`src/rtl/oam_dma_pkg.sv`:
```
// Shared types and constants for the OAM DMA engine.
// The source-page fold helper is kept here so the controller and any future users agree on echo mapping.
package oam_dma_pkg;

   typedef enum logic [2:0] {
      IDLE,
      START,
      READ,
      WRITE,
      PAD
   } dma_state_t;

   localparam logic [15:0] DMA_REG_ADDR  = 16'hFF46;
   localparam logic [15:0] OAM_BASE      = 16'hFE00;
   localparam int          OAM_LEN       = 160;
   localparam logic [15:0] DMA_IDLE_ADDR = 16'hFFFF;
   localparam logic [7:0]  ECHO_FOLD_HI  = 8'hDF;
   localparam logic [7:0]  LAST_IDX      = 8'(OAM_LEN - 1);

   // Pages 0xE0-0xFF are echo RAM; fold them back onto WRAM.
   function automatic logic [7:0] fold_src_hi(input logic [7:0] hi);
      return (hi > ECHO_FOLD_HI) ? hi - 8'h20 : hi;
   endfunction

endpackage

```
`src/rtl/dma_slot_timer.sv`:
```
// Slot timer: down-counter reloaded on each state entry; done is high once it reaches zero.
// Latency: a load of N gives done on the (N+1)th clock after the load edge.
// Backpressure: none; the controller decides when to reload.
module dma_slot_timer #(
   parameter int W = 3
) (
   input  logic         clk,
   input  logic         rst,
   input  logic         load,
   input  logic [W-1:0] load_val,
   output logic         done
);

   logic [W-1:0] cnt;

   always_ff @(posedge clk or negedge rst) begin
      if (!rst) begin
         cnt <= '0;
      end else if (load) begin
         cnt <= load_val;
      end else if (cnt != '0) begin
         cnt <= cnt - 1'b1;
      end
   end

   assign done = (cnt == '0);

endmodule

```
`src/rtl/oam_dma_ctrl.sv`:
```
// OAM DMA engine: FF46 write copies 160 bytes from {src_hi,00} into OAM; optional DMG pacing via OAM_DMA_PACED_EN.
// Latency: 1 + 160*(READ_LATENCY+2) clks unpaced, M_CYCLE_CLKS*161 clks paced, strobe edge to idle.
// Backpressure: none; the MMU must accept every DMA cycle, a new FF46 write restarts the copy at once.
module oam_dma_ctrl
   import oam_dma_pkg::*;
#(
   parameter int READ_LATENCY = 1,
   parameter int M_CYCLE_CLKS = 4
) (
   input  logic        clk,
   input  logic        rst,
   input  logic [15:0] reg_addr,
   input  logic [7:0]  reg_wdata,
   input  logic        reg_we,
   output logic [7:0]  reg_rdata,
   output logic [15:0] dma_addr,
   output logic [7:0]  dma_wdata,
   output logic        dma_we,
   input  logic [7:0]  dma_rdata,
   output logic        dma_active
);

`ifdef OAM_DMA_PACED_EN
   localparam int START_CLKS = M_CYCLE_CLKS;
   localparam int PAD_CLKS   = M_CYCLE_CLKS - (READ_LATENCY + 2);
   if (READ_LATENCY + 2 > M_CYCLE_CLKS) begin : g_bad_pacing
      $error("oam_dma_ctrl: READ_LATENCY+2 exceeds M_CYCLE_CLKS");
   end
`else
   localparam int START_CLKS = 1;
   localparam int PAD_CLKS   = 0;
`endif

   if (READ_LATENCY < 1 || READ_LATENCY > 2) begin : g_bad_latency
      $error("oam_dma_ctrl: READ_LATENCY must be 1 or 2");
   end

   localparam int TMR_W = $clog2(M_CYCLE_CLKS + READ_LATENCY + 1);
   localparam logic [TMR_W-1:0] START_LOAD = TMR_W'(START_CLKS - 1);
   localparam logic [TMR_W-1:0] READ_LOAD  = TMR_W'(READ_LATENCY);
   localparam logic [TMR_W-1:0] PAD_LOAD   = TMR_W'((PAD_CLKS > 0) ? PAD_CLKS - 1 : 0);

   dma_state_t       state;
   logic [7:0]       src_hi;
   logic [7:0]       idx;
   logic [7:0]       data_q;
   logic             strobe;
   logic             tmr_load;
   logic [TMR_W-1:0] tmr_val;
   logic             tmr_done;

   assign strobe    = reg_we && (reg_addr == DMA_REG_ADDR);
   assign reg_rdata = (reg_addr == DMA_REG_ADDR) ? src_hi : 8'hFF;

   // Timer reload tracks the transitions made in the state register below.
   always_comb begin
      tmr_load = 1'b0;
      tmr_val  = '0;
      if (strobe) begin
         tmr_load = 1'b1;
         tmr_val  = START_LOAD;
      end else begin
         case (state)
            START: begin
               tmr_load = tmr_done;
               tmr_val  = READ_LOAD;
            end
            WRITE: begin
               if (PAD_CLKS > 0) begin
                  tmr_load = 1'b1;
                  tmr_val  = PAD_LOAD;
               end else begin
                  tmr_load = (idx != LAST_IDX);
                  tmr_val  = READ_LOAD;
               end
            end
            PAD: begin
               tmr_load = tmr_done && (idx != LAST_IDX);
               tmr_val  = READ_LOAD;
            end
            default: ;
         endcase
      end
   end

   dma_slot_timer #(.W(TMR_W)) u_slot_timer (
      .clk      (clk),
      .rst      (rst),
      .load     (tmr_load),
      .load_val (tmr_val),
      .done     (tmr_done)
   );

   always_ff @(posedge clk or negedge rst) begin
      if (!rst) begin
         state  <= IDLE;
         src_hi <= 8'hFF;
         idx    <= 8'd0;
         data_q <= 8'd0;
      end else if (strobe) begin
         src_hi <= reg_wdata;
         idx    <= 8'd0;
         state  <= START;
      end else begin
         case (state)
            START: if (tmr_done) state <= READ;
            READ: begin
               if (tmr_done) begin
                  data_q <= dma_rdata;
                  state  <= WRITE;
               end
            end
            WRITE: begin
               if (PAD_CLKS > 0) begin
                  state <= PAD;
               end else if (idx == LAST_IDX) begin
                  state <= IDLE;
               end else begin
                  idx   <= idx + 8'd1;
                  state <= READ;
               end
            end
            PAD: begin
               if (tmr_done) begin
                  if (idx == LAST_IDX) begin
                     state <= IDLE;
                  end else begin
                     idx   <= idx + 8'd1;
                     state <= READ;
                  end
               end
            end
            default: state <= IDLE;
         endcase
      end
   end

   always_comb begin
      dma_addr  = DMA_IDLE_ADDR;
      dma_wdata = 8'h00;
      dma_we    = 1'b0;
      case (state)
         READ:  dma_addr = {fold_src_hi(src_hi), idx};
         WRITE: begin
            dma_addr  = OAM_BASE + {8'h00, idx};
            dma_wdata = data_q;
            dma_we    = 1'b1;
         end
         PAD:   dma_addr = OAM_BASE + {8'h00, idx};
         default: ;
      endcase
   end

   assign dma_active = (state != IDLE);

endmodule

```
`config.mk`:
```
export PLATFORM = ihp-sg13g2
export DESIGN_NAME = oam_dma_ctrl
export DESIGN_NICKNAME = d
export VERILOG_FILES = /design/src/rtl/oam_dma_pkg.sv /design/src/rtl/dma_slot_timer.sv /design/src/rtl/oam_dma_ctrl.sv
export SDC_FILE = /design/constraint.sdc
export NUM_CORES = 1
export LEC_CHECK = 0
export ABC_AREA = 0
export BUFFER_PORTS_ARGS = -buffer_cell sg13g2_buf_2
export CAP_MARGIN = 20
export CELL_PAD_IN_SITES_DETAIL_PLACEMENT = 0
export CELL_PAD_IN_SITES_GLOBAL_PLACEMENT = 1
export CORE_AREA = 18 18 102 105
export DETAILED_ROUTE_END_ITERATION = 10
export DIE_AREA = 0 0 120 123
export PLACE_DENSITY_LB_ADDON = 0.15
export SLEW_MARGIN = 20
export SYNTH_ARGS = -nofsm -noshare
export SYNTH_HDL_FRONTEND = slang
export SYNTH_HIERARCHICAL = 1
export SYNTH_SLANG_ARGS = --single-unit
export TNS_END_PERCENT = 5
```
`constraint.sdc`:
```
create_clock -name clk -period 3.45 [get_ports clk]
set_input_delay 0.69 -clock clk [delete_from_list [all_inputs] [get_ports clk]]
set_output_delay 0.69 -clock clk [all_outputs]
set_load 0.02 [all_outputs]
```
==> qor.txt, run 1 <==
Die area: 0.01476 mm^2
Metal2 Track Usage GR: 16.03%
Mean Syn Cell Area: 16.89 um^2
Max-cap viol count: 0
Hold Path Depth: 2
RSZ-0062 raised after global routing: no
Largest net degree at the start of global routing: 9
Fin nets: 283
CP Data Arrival Time: 1.59 ns
Number of H-tree levels: 3
Startpoint Class: input port
Max-fanout violation count: 0
Initial DRC count: 89
Seq/Total Area, Yosys: 50.68%
TritonCTS clock tree: done
Sequential power share: 53.5%
Vias per Instance: 5.406
Clock buffer depth: 2
Combinational share of power: 32.4%
Max-Slew Margin vs Limit: 87.48%
DPL Wire Length: 4958 um
Final min period: 2.282 ns
Endpoints failing setup: 0
VDD IR max: 1.860 mV
Main synth FF type: dfrbpq_1
Setup_tns: 0 ns
Layout area overhead: 25.89%
R2R cell count: 6
Sw Ratio: 27.95%
CTS clk-pin slew, worst paths: 0.04 ns
Antenna viol nets, final: 0
Static Leakage: 229.1 nW
Metal4 usage: 0%
First-pass GRT wire length: 9576 um
Power Dens Cells: 356.2 mW/mm^2
GRT Total Usage: 5.983%
Initial Util: 40.36%
Critical Path RT: 2.76 ns
Buffers on Ports: 68
N_diodes: 0
Clk sinks: 29
GP Congestion: 0.5405
Clock network fraction of total power: 14.1%
Internal: 0.9055 mW
Synth top area cells: dfrbpq_1 51%, nand2_1 7.5%, mux2_1 5.2%
Tapcell Cnt: 0
Slew @ Worst Pin: 0.3140 ns
Final WL: 6105 um
Site Rows: 22
Drt pass-1 iters: 4
GRT busiest layer: Metal2
Fill cell count: 425
Clk_skew: 0.002627 ns
Drt wl/cell: 24.52 um
Hold crit path type: flop to flop
Postcts setup bufs: 0
Hold Fails Final Rpt: 0
# DRC: 0
Switch Pwr: 0.3514 mW
Largest fanout on the critical path: 8
Status: completed
Worst setup EP type: primary output
Post-synth top area share: 50.68%
Post-CTS sizing: 0
Top post-synthesis cells by count: 29 x dfrbpq_1, 29 x nand2_1, 16 x o21ai_1, 12 x nand2b_1, 11 x and2_1
Post-Syn Area: 0.002803 mm^2
Fin. max-slew vios: 0
Die span in y: 123 um
Syn. warnings: 4
Vias in the first global route: 1418
Fraction of final layout cells with drive strength greater than 1: 34.54%
IO Pins: 69
Initial antenna violation count: 0
Detailed-route via count: 1346
Remaining Overflow, GRT: 0
Metal3 Use GR: 8.655%
Post-synth top area cell: dfrbpq_1
Fmax: 438.2 MHz
Synth Instances: 166
Die W: 120 um
Crit Path Category: input port to primary output
Worst skew pair latency: 0.22 ns
Number of library cell types mapped by synthesis: 33
Total power: 1.257 mW
CTS Root Cell: buf_4
Core box area: 0.006946 mm^2
Hold_buf cts: 0
Total CTS buffers: 9
Fin crit share: 66.15%
Seq cells post-synth: 29
## state kept, by name, summed over array words and instances (netlist names)
signal / flops
data_q: 8
state: 2
src_hi: 8
u_slot_timer/cnt: 3
idx: 8
## layer usage
layer	up-vias	routed length, um	part of all wire, %
Metal3	16	2525	41
Metal1	743	-	-
Metal2	587	3519	58
Metal5	-	0	0
Metal4	0	60	0.98
## cells in the final DEF, fill, tap and decap left out
| cell | n |
|---|---|
| a21o_2 | 1 |
| nor2_2 | 3 |
| a21oi_1 | 6 |
| mux2_1 | 8 |
| nor2b_1 | 1 |
| buf_1 | 10 |
| nor4_1 | 1 |
| nor2b_2 | 1 |
| nand3_1 | 3 |
| nand2b_1 | 12 |
| nor4_2 | 2 |
| nor2_1 | 8 |
| and2_1 | 11 |
| tielo | 2 |
| nand4_1 | 4 |
| xnor2_1 | 1 |
| xor2_1 | 2 |
| buf_4 | 9 |
| a21o_1 | 2 |
| a221oi_1 | 2 |
| nand2_1 | 29 |
| a22oi_1 | 1 |
| nor3_1 | 4 |
| nand2_2 | 1 |
| o21ai_1 | 16 |
| nand3b_1 | 2 |
| or2_1 | 1 |
| nor3_2 | 1 |
| and3_1 | 1 |
| buf_2 | 68 |
| inv_1 | 7 |
| dfrbpq_1 | 29 |
## path summary, 6_finish.rpt
check,from,to,slack [ns]
max,reg_addr[9],reg_rdata[0],1.17
min reg2reg,idx[3],idx[3],0.30
max in group asynchronous,rst,idx[3],2.44
max reg2reg,idx[0],u_slot_timer/cnt[0],2.12
min in group asynchronous,rst,idx[1],0.71
min,idx[3],idx[3],0.30
## logic make-up after synthesis
| logic type | share of synthesized area (%) |
|---|---|
| flip-flops | 50.68 |
| AND/OR/NAND/NOR | 27.38 |
| other | 0.2589 |
| AO/OA/AOI/OAI | 9.966 |
| XOR/XNOR | 1.553 |
| buffers and inverters | 4.984 |
| multiplexers | 5.178 |
## cell type report
cell class | count | area, um^2 | share of cell area [%]
Sequential cell | 29 | 1421 | 40.26
Multi-Input combinational cell | 124 | 1236 | 35.01
Timing Repair Buffer | 78 | 689.5 | 19.54
Clock buffer | 9 | 130.6 | 3.702
Inverter | 4 | 21.77 | 0.6170
Clock inverter | 3 | 16.33 | 0.4627
Tie cell | 2 | 14.52 | 0.4113
## critical path, stage by stage
cell     delay (ns)
buf_2          0.05
nand4_1        0.13
nor4_1         0.14
and2_1         0.18
buf_1          0.19
nand2_1        0.09
buf_2          0.11
## power by group through the flow
stage / Sequential, mW / Clock, mW / Combinational, mW
floorplan: 0.661 / 0 / 0.305
global placement: 0.675 / 0 / 0.404
detailed placement: 0.677 / 0 / 0.413
CTS: 0.673 / 0.184 / 0.415
global route: 0.686 / 0.199 / 0.453
finish: 0.672 / 0.177 / 0.408
## metrics by stage
| step | std cells | cell area (um^2) | hold WS (ns) | setup slack (ns) | utilization (%) |
|---|---|---|---|---|---|
| detailed placement | 237 | 3382 | 0.2891 | 1.167 | 48.69 |
| finish | 249 | 3529 | 0.2974 | 1.168 | 50.81 |
| floorplan | 167 | 2811 | 0.2723 | 1.455 | - |
| global placement | 237 | 3382 | 0.2848 | 1.205 | 48.69 |
| global route | 249 | 3529 | 0.3188 | 1.078 | 50.81 |
| CTS | 249 | 3529 | 0.2992 | 1.157 | 50.81 |
Note: power is estimated with default switching activity, not from simulation.
==> run 2: changes to the inputs <==
--- a/config.mk
+++ b/config.mk
@@ -10,9 +10,9 @@
 export CAP_MARGIN = 20
 export CELL_PAD_IN_SITES_DETAIL_PLACEMENT = 0
 export CELL_PAD_IN_SITES_GLOBAL_PLACEMENT = 1
-export CORE_AREA = 18 18 102 105
+export CORE_AREA = 18 18 110 113
 export DETAILED_ROUTE_END_ITERATION = 10
-export DIE_AREA = 0 0 120 123
+export DIE_AREA = 0 0 128 131
 export PLACE_DENSITY_LB_ADDON = 0.15
 export SLEW_MARGIN = 20
 export SYNTH_ARGS = -nofsm -noshare
==> constraint.sdc (replaced) <==
create_clock -name clk -period 2 [get_ports clk]
set_input_delay 0.4 -clock clk [delete_from_list [all_inputs] [get_ports clk]]
set_output_delay 0.4 -clock clk [all_outputs]
set_load 0.02 [all_outputs]
==> run 2 against run 1 <==
Design area up 0.41%. Critical path depth unchanged. Setup slack lost 0.86 ns. Wire length is 3.6% lower. Total power rose by 72%. Utilization is 8.2 points lower. Die area up 14%. First-iteration DRC count fell by 66%. Flip-flop and latch count is the same. Final cell count increased by 0.80%. Critical path type unchanged. Largest cell class unchanged.
==> qor.txt, run 2 (synthesized netlist as in run 1, its figures left out) <==
Status: completed (unchanged)
Clk_skew: 0.004562 ns (was 0.002627 ns)
GRT Total Usage: 5.122% (was 5.983%)
Layout area overhead: 26.41% (was 25.89%)
Die W: 128 um (was 120 um)
Largest fanout on the critical path: 8 (unchanged)
Drt wl/cell: 23.44 um (was 24.52 um)
CTS clk-pin slew, worst paths: 0.04 ns (about the same)
GP Congestion: 0.5078 (was 0.5405)
Most frequent cells in the layout: 68 x buf_2, 29 x nand2_1, 29 x dfrbpq_1 (unchanged)
Final worst-path setup slack: 0.3099 ns (was 1.168 ns)
Post-Route Utilization: 42.60% (was 50.81%)
Detailed-route via count: 1324 (was 1346)
VDD IR max: 6.561 mV (was 1.860 mV)
Fin crit share: 84.51%
Postcts setup bufs: 0 (unchanged)
Crit-path cells: buf_2 > nand4_1 > nor4_1 > and2_1 > buf_1 > nand2_1 > buf_2 (unchanged)
Vias in the first global route: 1417 (was 1418)
Buffers on Ports: 68 (unchanged)
Top cell by count, worst path: buf_2 (unchanged)
Largest net degree at the start of global routing: 9 (unchanged)
Tapcell Cnt: 0 (unchanged)
IO Pins: 69 (unchanged)
Hold crit path type: flop to flop (unchanged)
Drt pass-1 iters: 4 (unchanged)
Static Leakage: 311.9 nW (was 229.1 nW)
TritonCTS clock tree: done (unchanged)
Post-CTS sizing: 0 (unchanged)
Worst setup EP type: primary output (unchanged)
N_diodes: 0 (unchanged)
CTS Root Cell: buf_4 (unchanged)
RSZ-0062 raised after global routing: no (unchanged)
Commonest non-fill, non-tap cell in the layout: buf_2 (unchanged)
Setup_tns: 0 ns (unchanged)
Initial antenna violation count: 0 (unchanged)
Crit Path Category: input port to primary output (unchanged)
Initial DRC count: 30 (was 89)
Number of H-tree levels: 3 (unchanged)
CP top delay family: simple AND/OR/NAND/NOR gates (unchanged)
Slew @ Worst Pin: 0.2969 ns (was 0.3140 ns)
DPL Wire Length: 4703 um (was 4958 um)
Fin. max-slew vios: 0 (unchanged)
Metal4 usage: 0% (unchanged)
Vias per Instance: 5.275 (was 5.406)
Metal2 Track Usage GR: 11.98% (was 16.03%)
Die span in y: 131 um (was 123 um)
Hold Fails Final Rpt: 0 (unchanged)
Endpoints failing setup: 0 (unchanged)
Total power: 2.167 mW (was 1.257 mW)
# DRC: 0 (unchanged)
Clock buffer depth: 2 (unchanged)
Crit-path max cell delay: 0.18 ns (was 0.19 ns)
CP Data Arrival Time: 1.29 ns (was 1.59 ns)
Antenna viol nets, final: 0 (unchanged)
Initial Util: 33.70% (was 40.36%)
Critical Path RT: 1.60 ns (was 2.76 ns)
Remaining Overflow, GRT: 0 (unchanged)
Fraction of final layout cells with drive strength greater than 1: 34.26% (was 34.54%)
Power Dens Cells: 611.7 mW/mm^2 (was 356.2 mW/mm^2)
Worst skew pair latency: 0.22 ns (about the same)
Fmax: 591.7 MHz
Largest regs: data_q: 8 flops, idx: 8 flops, src_hi: 8 flops (unchanged)
Hold_buf cts: 0 (unchanged)
Final WL: 5883 um (was 6105 um)
Startpoint Class: input port (unchanged)
Core box area: 0.008317 mm^2 (was 0.006946 mm^2)
Max-Slew Margin vs Limit: 88.16% (was 87.48%)
Die area: 0.01677 mm^2 (was 0.01476 mm^2)
DP Worst Slack: 0.2936 ns (was 1.167 ns)
CP max stage cell: buf_1 (unchanged)
Clk sinks: 29 (unchanged)
Site Rows: 24 (was 22)
Critical path buffers and inverters: 3 (unchanged)
GRT busiest layer: Metal2 (unchanged)
First-pass GRT wire length: 9165 um (was 9576 um)
Final min period: 1.690 ns
Max-cap viol count: 0 (unchanged)
Max-fanout violation count: 0 (unchanged)
Fin nets: 285 (was 283)
Total CTS buffers: 9 (unchanged)
Metal3 Use GR: 8.781% (was 8.655%)
run 2: cell types whose count changed in the layout (fill, tap and decap cells not counted):
cell,delta
buf_1,+2
run 2: layer usage:
| metal | vias to the layer above | routed length (um) |
|---|---|---|
| Metal5 | - | 0 |
| Metal4 | 0 | 7 |
| Metal3 | 4 | 2901 |
| Metal2 | 563 | 2973 |
| Metal1 | 757 | - |
run 2: layout make-up:
class / count / area, um^2
fill: 535 / 4774
sequential: 29 / 1421
multi-input combinational: 124 / 1236
timing repair buffer: 80 / 704.0
clock buffer: 9 / 130.6
inverter: 4 / 21.77
clock inverter: 3 / 16.33
tie: 2 / 14.52
run 2: final timing paths:
kind                                  start                   to  slack, ns  cells past startpoint
worst min register to register    src_hi[2]            src_hi[2]       0.30                      2
worst min-delay path              src_hi[2]            src_hi[2]       0.30                      2
min in group asynchronous               rst            src_hi[2]       0.39                      1
max in group asynchronous               rst            data_q[2]       1.21                      3
worst max register to register       idx[0]  u_slot_timer/cnt[0]       0.68                      6
worst max-delay path            reg_addr[9]         reg_rdata[5]       0.31                      7
run 2: stage by stage:
stage / std cells / hold slack [ns] / area (um^2)
finish: 251 / 0.2984 / 3544
floorplan: 167 / 0.2723 / 2811
detailed placement: 239 / 0.2921 / 3397
CTS: 251 / 0.3030 / 3544
global route: 251 / 0.2965 / 3544
global placement: 239 / 0.2929 / 3397
run 2: worst register-to-register path, delay by kind of cell (launching register included):
family / cells / stage delay (ns)
compound gates: 3 / 0.41
flops: 1 / 0.22
simple gates: 3 / 0.59
run 2: where the power goes:
group	switching, mW	internal, mW
Combinational	0.355	0.338
Sequential	0.103	1.06
Clock	0.147	0.169
==> run 3: changes to the inputs <==
--- a/config.mk
+++ b/config.mk
@@ -10,9 +10,9 @@
 export CAP_MARGIN = 20
 export CELL_PAD_IN_SITES_DETAIL_PLACEMENT = 0
 export CELL_PAD_IN_SITES_GLOBAL_PLACEMENT = 1
-export CORE_AREA = 18 18 110 113
+export CORE_AREA = 18 18 105 108
 export DETAILED_ROUTE_END_ITERATION = 10
-export DIE_AREA = 0 0 128 131
+export DIE_AREA = 0 0 123 126
 export PLACE_DENSITY_LB_ADDON = 0.15
 export SLEW_MARGIN = 20
 export SYNTH_ARGS = -nofsm -noshare
==> constraint.sdc (replaced) <==
create_clock -name clk -period 1.75 [get_ports clk]
set_input_delay 0.35 -clock clk [delete_from_list [all_inputs] [get_ports clk]]
set_output_delay 0.35 -clock clk [all_outputs]
set_load 0.02 [all_outputs]
==> run 3 against run 2 <==
Via count rose by 4.7%. Die area decreased by 7.6%. Largest cell class unchanged. Combinational power increased by 15%. Global-route usage up 0.76 points. Largest power group unchanged. Final cell count down 0.40%. Non-clock buffer count decreased by 1. Worst hold slack worse by 0.033 ns. Critical endpoint is now reg_rdata[1]. Count of clock-buffer cells in the layout unchanged. Design area is 0.15% lower. Flip-flop and latch count stayed put.
==> qor.txt, run 3 (synthesized netlist as in run 1, its figures left out) <==
Core box area: 0.007512 mm^2 (was 0.008317 mm^2)
Fraction of final layout cells with drive strength greater than 1: 34.80% (was 34.26%)
VDD IR max: 4.126 mV (was 6.561 mV)
Fill cell count: 467 (was 535)
Clk sinks: 29 (unchanged)
Die W: 123 um (was 128 um)
WL Metal3: 2691 um (was 2901 um)
Status: completed (unchanged)
Vias per Instance: 5.544 (was 5.275)
Drt pass-1 iters: 4 (unchanged)
Hold Fails Final Rpt: 0 (unchanged)
GRT Total Usage: 5.880% (was 5.122%)
Hold_buf cts: 0 (unchanged)
Hold crit path type: input port to flop (was flop to flop)
Detailed-route via count: 1386 (was 1324)
Total power: 2.493 mW (was 2.167 mW)
Tapcell Cnt: 0 (unchanged)
# DRC: 0 (unchanged)
DP Worst Slack: 0.1985 ns (was 0.2936 ns)
Largest fanout on the critical path: 7 (was 8)
Max-fanout violation count: 0 (unchanged)
Final worst-path setup slack: 0.2074 ns (was 0.3099 ns)
Fin nets: 284 (was 285)
Vias in the first global route: 1497 (was 1417)
CTS clk-pin slew, worst paths: 0.04 ns (about the same)
Fin. max-slew vios: 0 (unchanged)
Critical Path RT: 1.40 ns (was 1.60 ns)
Layout area overhead: 26.21% (was 26.41%)
Clk_skew: 0.003941 ns (was 0.004562 ns)
Worst skew pair latency: 0.22 ns (about the same)
Number of H-tree levels: 3 (unchanged)
Placed instance area: 0.003391 mm^2 (was 0.003397 mm^2)
Initial antenna violation count: 0 (unchanged)
Multi-input logic area: 0.001236 mm^2 (unchanged)
Clock buffer depth: 2 (unchanged)
Fmax: 648.3 MHz
Post-Layout Cell Count: 250 (was 251)
Slew @ Worst Pin: 0.2893 ns (was 0.2969 ns)
Reg area: 0.001421 mm^2 (unchanged)
Static Leakage: 264.1 nW (was 311.9 nW)
Placed cells: 238 (was 239)
Commonest non-fill, non-tap cell in the layout: buf_2 (unchanged)
Total CTS buffers: 9 (unchanged)
Initial DRC count: 103 (was 30)
Startpoint Class: input port (unchanged)
Postcts setup bufs: 0 (unchanged)
Power Dens Cells: 704.5 mW/mm^2 (was 611.7 mW/mm^2)
CTS Root Cell: buf_4 (unchanged)
Buffers on Ports: 68 (unchanged)
IO Pins: 69 (unchanged)
Post-CTS sizing: 0 (unchanged)
Site Rows: 23 (was 24)
Endpoints failing setup: 0 (unchanged)
GP Congestion: 0.5148 (was 0.5078)
Crit Path Category: input port to primary output (unchanged)
N_diodes: 0 (unchanged)
Max-Slew Margin vs Limit: 88.46% (was 88.16%)
Fin area: 0.003538 mm^2 (was 0.003544 mm^2)
TritonCTS clock tree: done (unchanged)
DPL Wire Length: 5183 um (was 4703 um)
Metal2 Wirelength: 3660 um (was 2973 um)
Most frequent cells in the layout: 69 x buf_2, 29 x nand2_1, 29 x dfrbpq_1 (was 68 x buf_2, 29 x nand2_1, 29 x dfrbpq_1)
Largest regs: data_q: 8 flops, idx: 8 flops, src_hi: 8 flops (unchanged)
CP Data Arrival Time: 1.19 ns (was 1.29 ns)
Drt wl/cell: 25.56 um (was 23.44 um)
Metal4 WL: 37 um (was 7 um)
Final min period: 1.543 ns
Die span in y: 126 um (was 131 um)
Initial Util: 37.32% (was 33.70%)
Worst setup EP type: primary output (unchanged)
Setup_tns: 0 ns (unchanged)
Remaining Overflow, GRT: 0 (unchanged)
Largest net degree at the start of global routing: 9 (unchanged)
First-pass GRT wire length: 9792 um (was 9165 um)
Fin crit share: 88.15%
Antenna viol nets, final: 0 (unchanged)
Max-cap viol count: 0 (unchanged)
RSZ-0062 raised after global routing: no (unchanged)
Final WL: 6390 um (was 5883 um)
Die area: 0.01550 mm^2 (was 0.01677 mm^2)
==> run 3: cell types whose count changed in the layout (fill, tap and decap cells not counted), sizes merged <==
cell | before | now
buf | 89 | 88
==> run 3: final cells by class <==
type | count | area share, %
Sequential cell | 29 | 40.15
Multi-Input combinational cell | 124 | 34.92
Timing Repair Buffer | 79 | 19.74
Clock buffer | 9 | 3.692
Inverter | 4 | 0.6154
Clock inverter | 3 | 0.4615
Tie cell | 2 | 0.4103
==> run 3: path summary, 6_finish.rpt <==
| path | startpoint | to | slack (ns) | cells after the start |
|---|---|---|---|---|
| max reg2reg | state[1] | u_slot_timer/cnt[0] | 0.57 | 7 |
| max in group asynchronous | rst | idx[0] | 1.06 | 2 |
| max | reg_addr[10] | reg_rdata[1] | 0.21 | 7 |
| min | reg_wdata[6] | src_hi[6] | 0.27 | 2 |
| min reg2reg | src_hi[3] | src_hi[3] | 0.30 | 2 |
| min in group asynchronous | rst | u_slot_timer/cnt[1] | 0.37 | 1 |
==> run 3: critical path, stage by stage <==
cell     delay [ns]
buf_2          0.06
nand4_1        0.14
nor4_1         0.13
and2_1         0.19
buf_2          0.15
nand2_1        0.07
buf_2          0.10
==> run 3: metrics by stage <==
step	utilization [%]	hold WS [ns]
after floorplan	-	0.2723
final	47.10	0.2655
after detailed placement	45.14	0.2960
after global placement	45.14	0.2880
after global routing	47.10	0.2448
after CTS	47.10	0.2560
==> run 3: layer usage <==
layer   vias up  part of all wire, %  GRT usage [%]
Metal1      749                    -              -
Metal2      627                   57          15.89
Metal3       10                   42          8.656
Metal4        0                 0.58              0
Metal5        -                    0              0
==> run 3: power breakdown <==
group / internal (mW) / total, mW / switching (mW)
Clock: 0.193 / 0.361 / 0.168
Combinational: 0.386 / 0.799 / 0.413
Sequential: 1.21 / 1.33 / 0.126
Total: 1.79 / 2.49 / 0.707
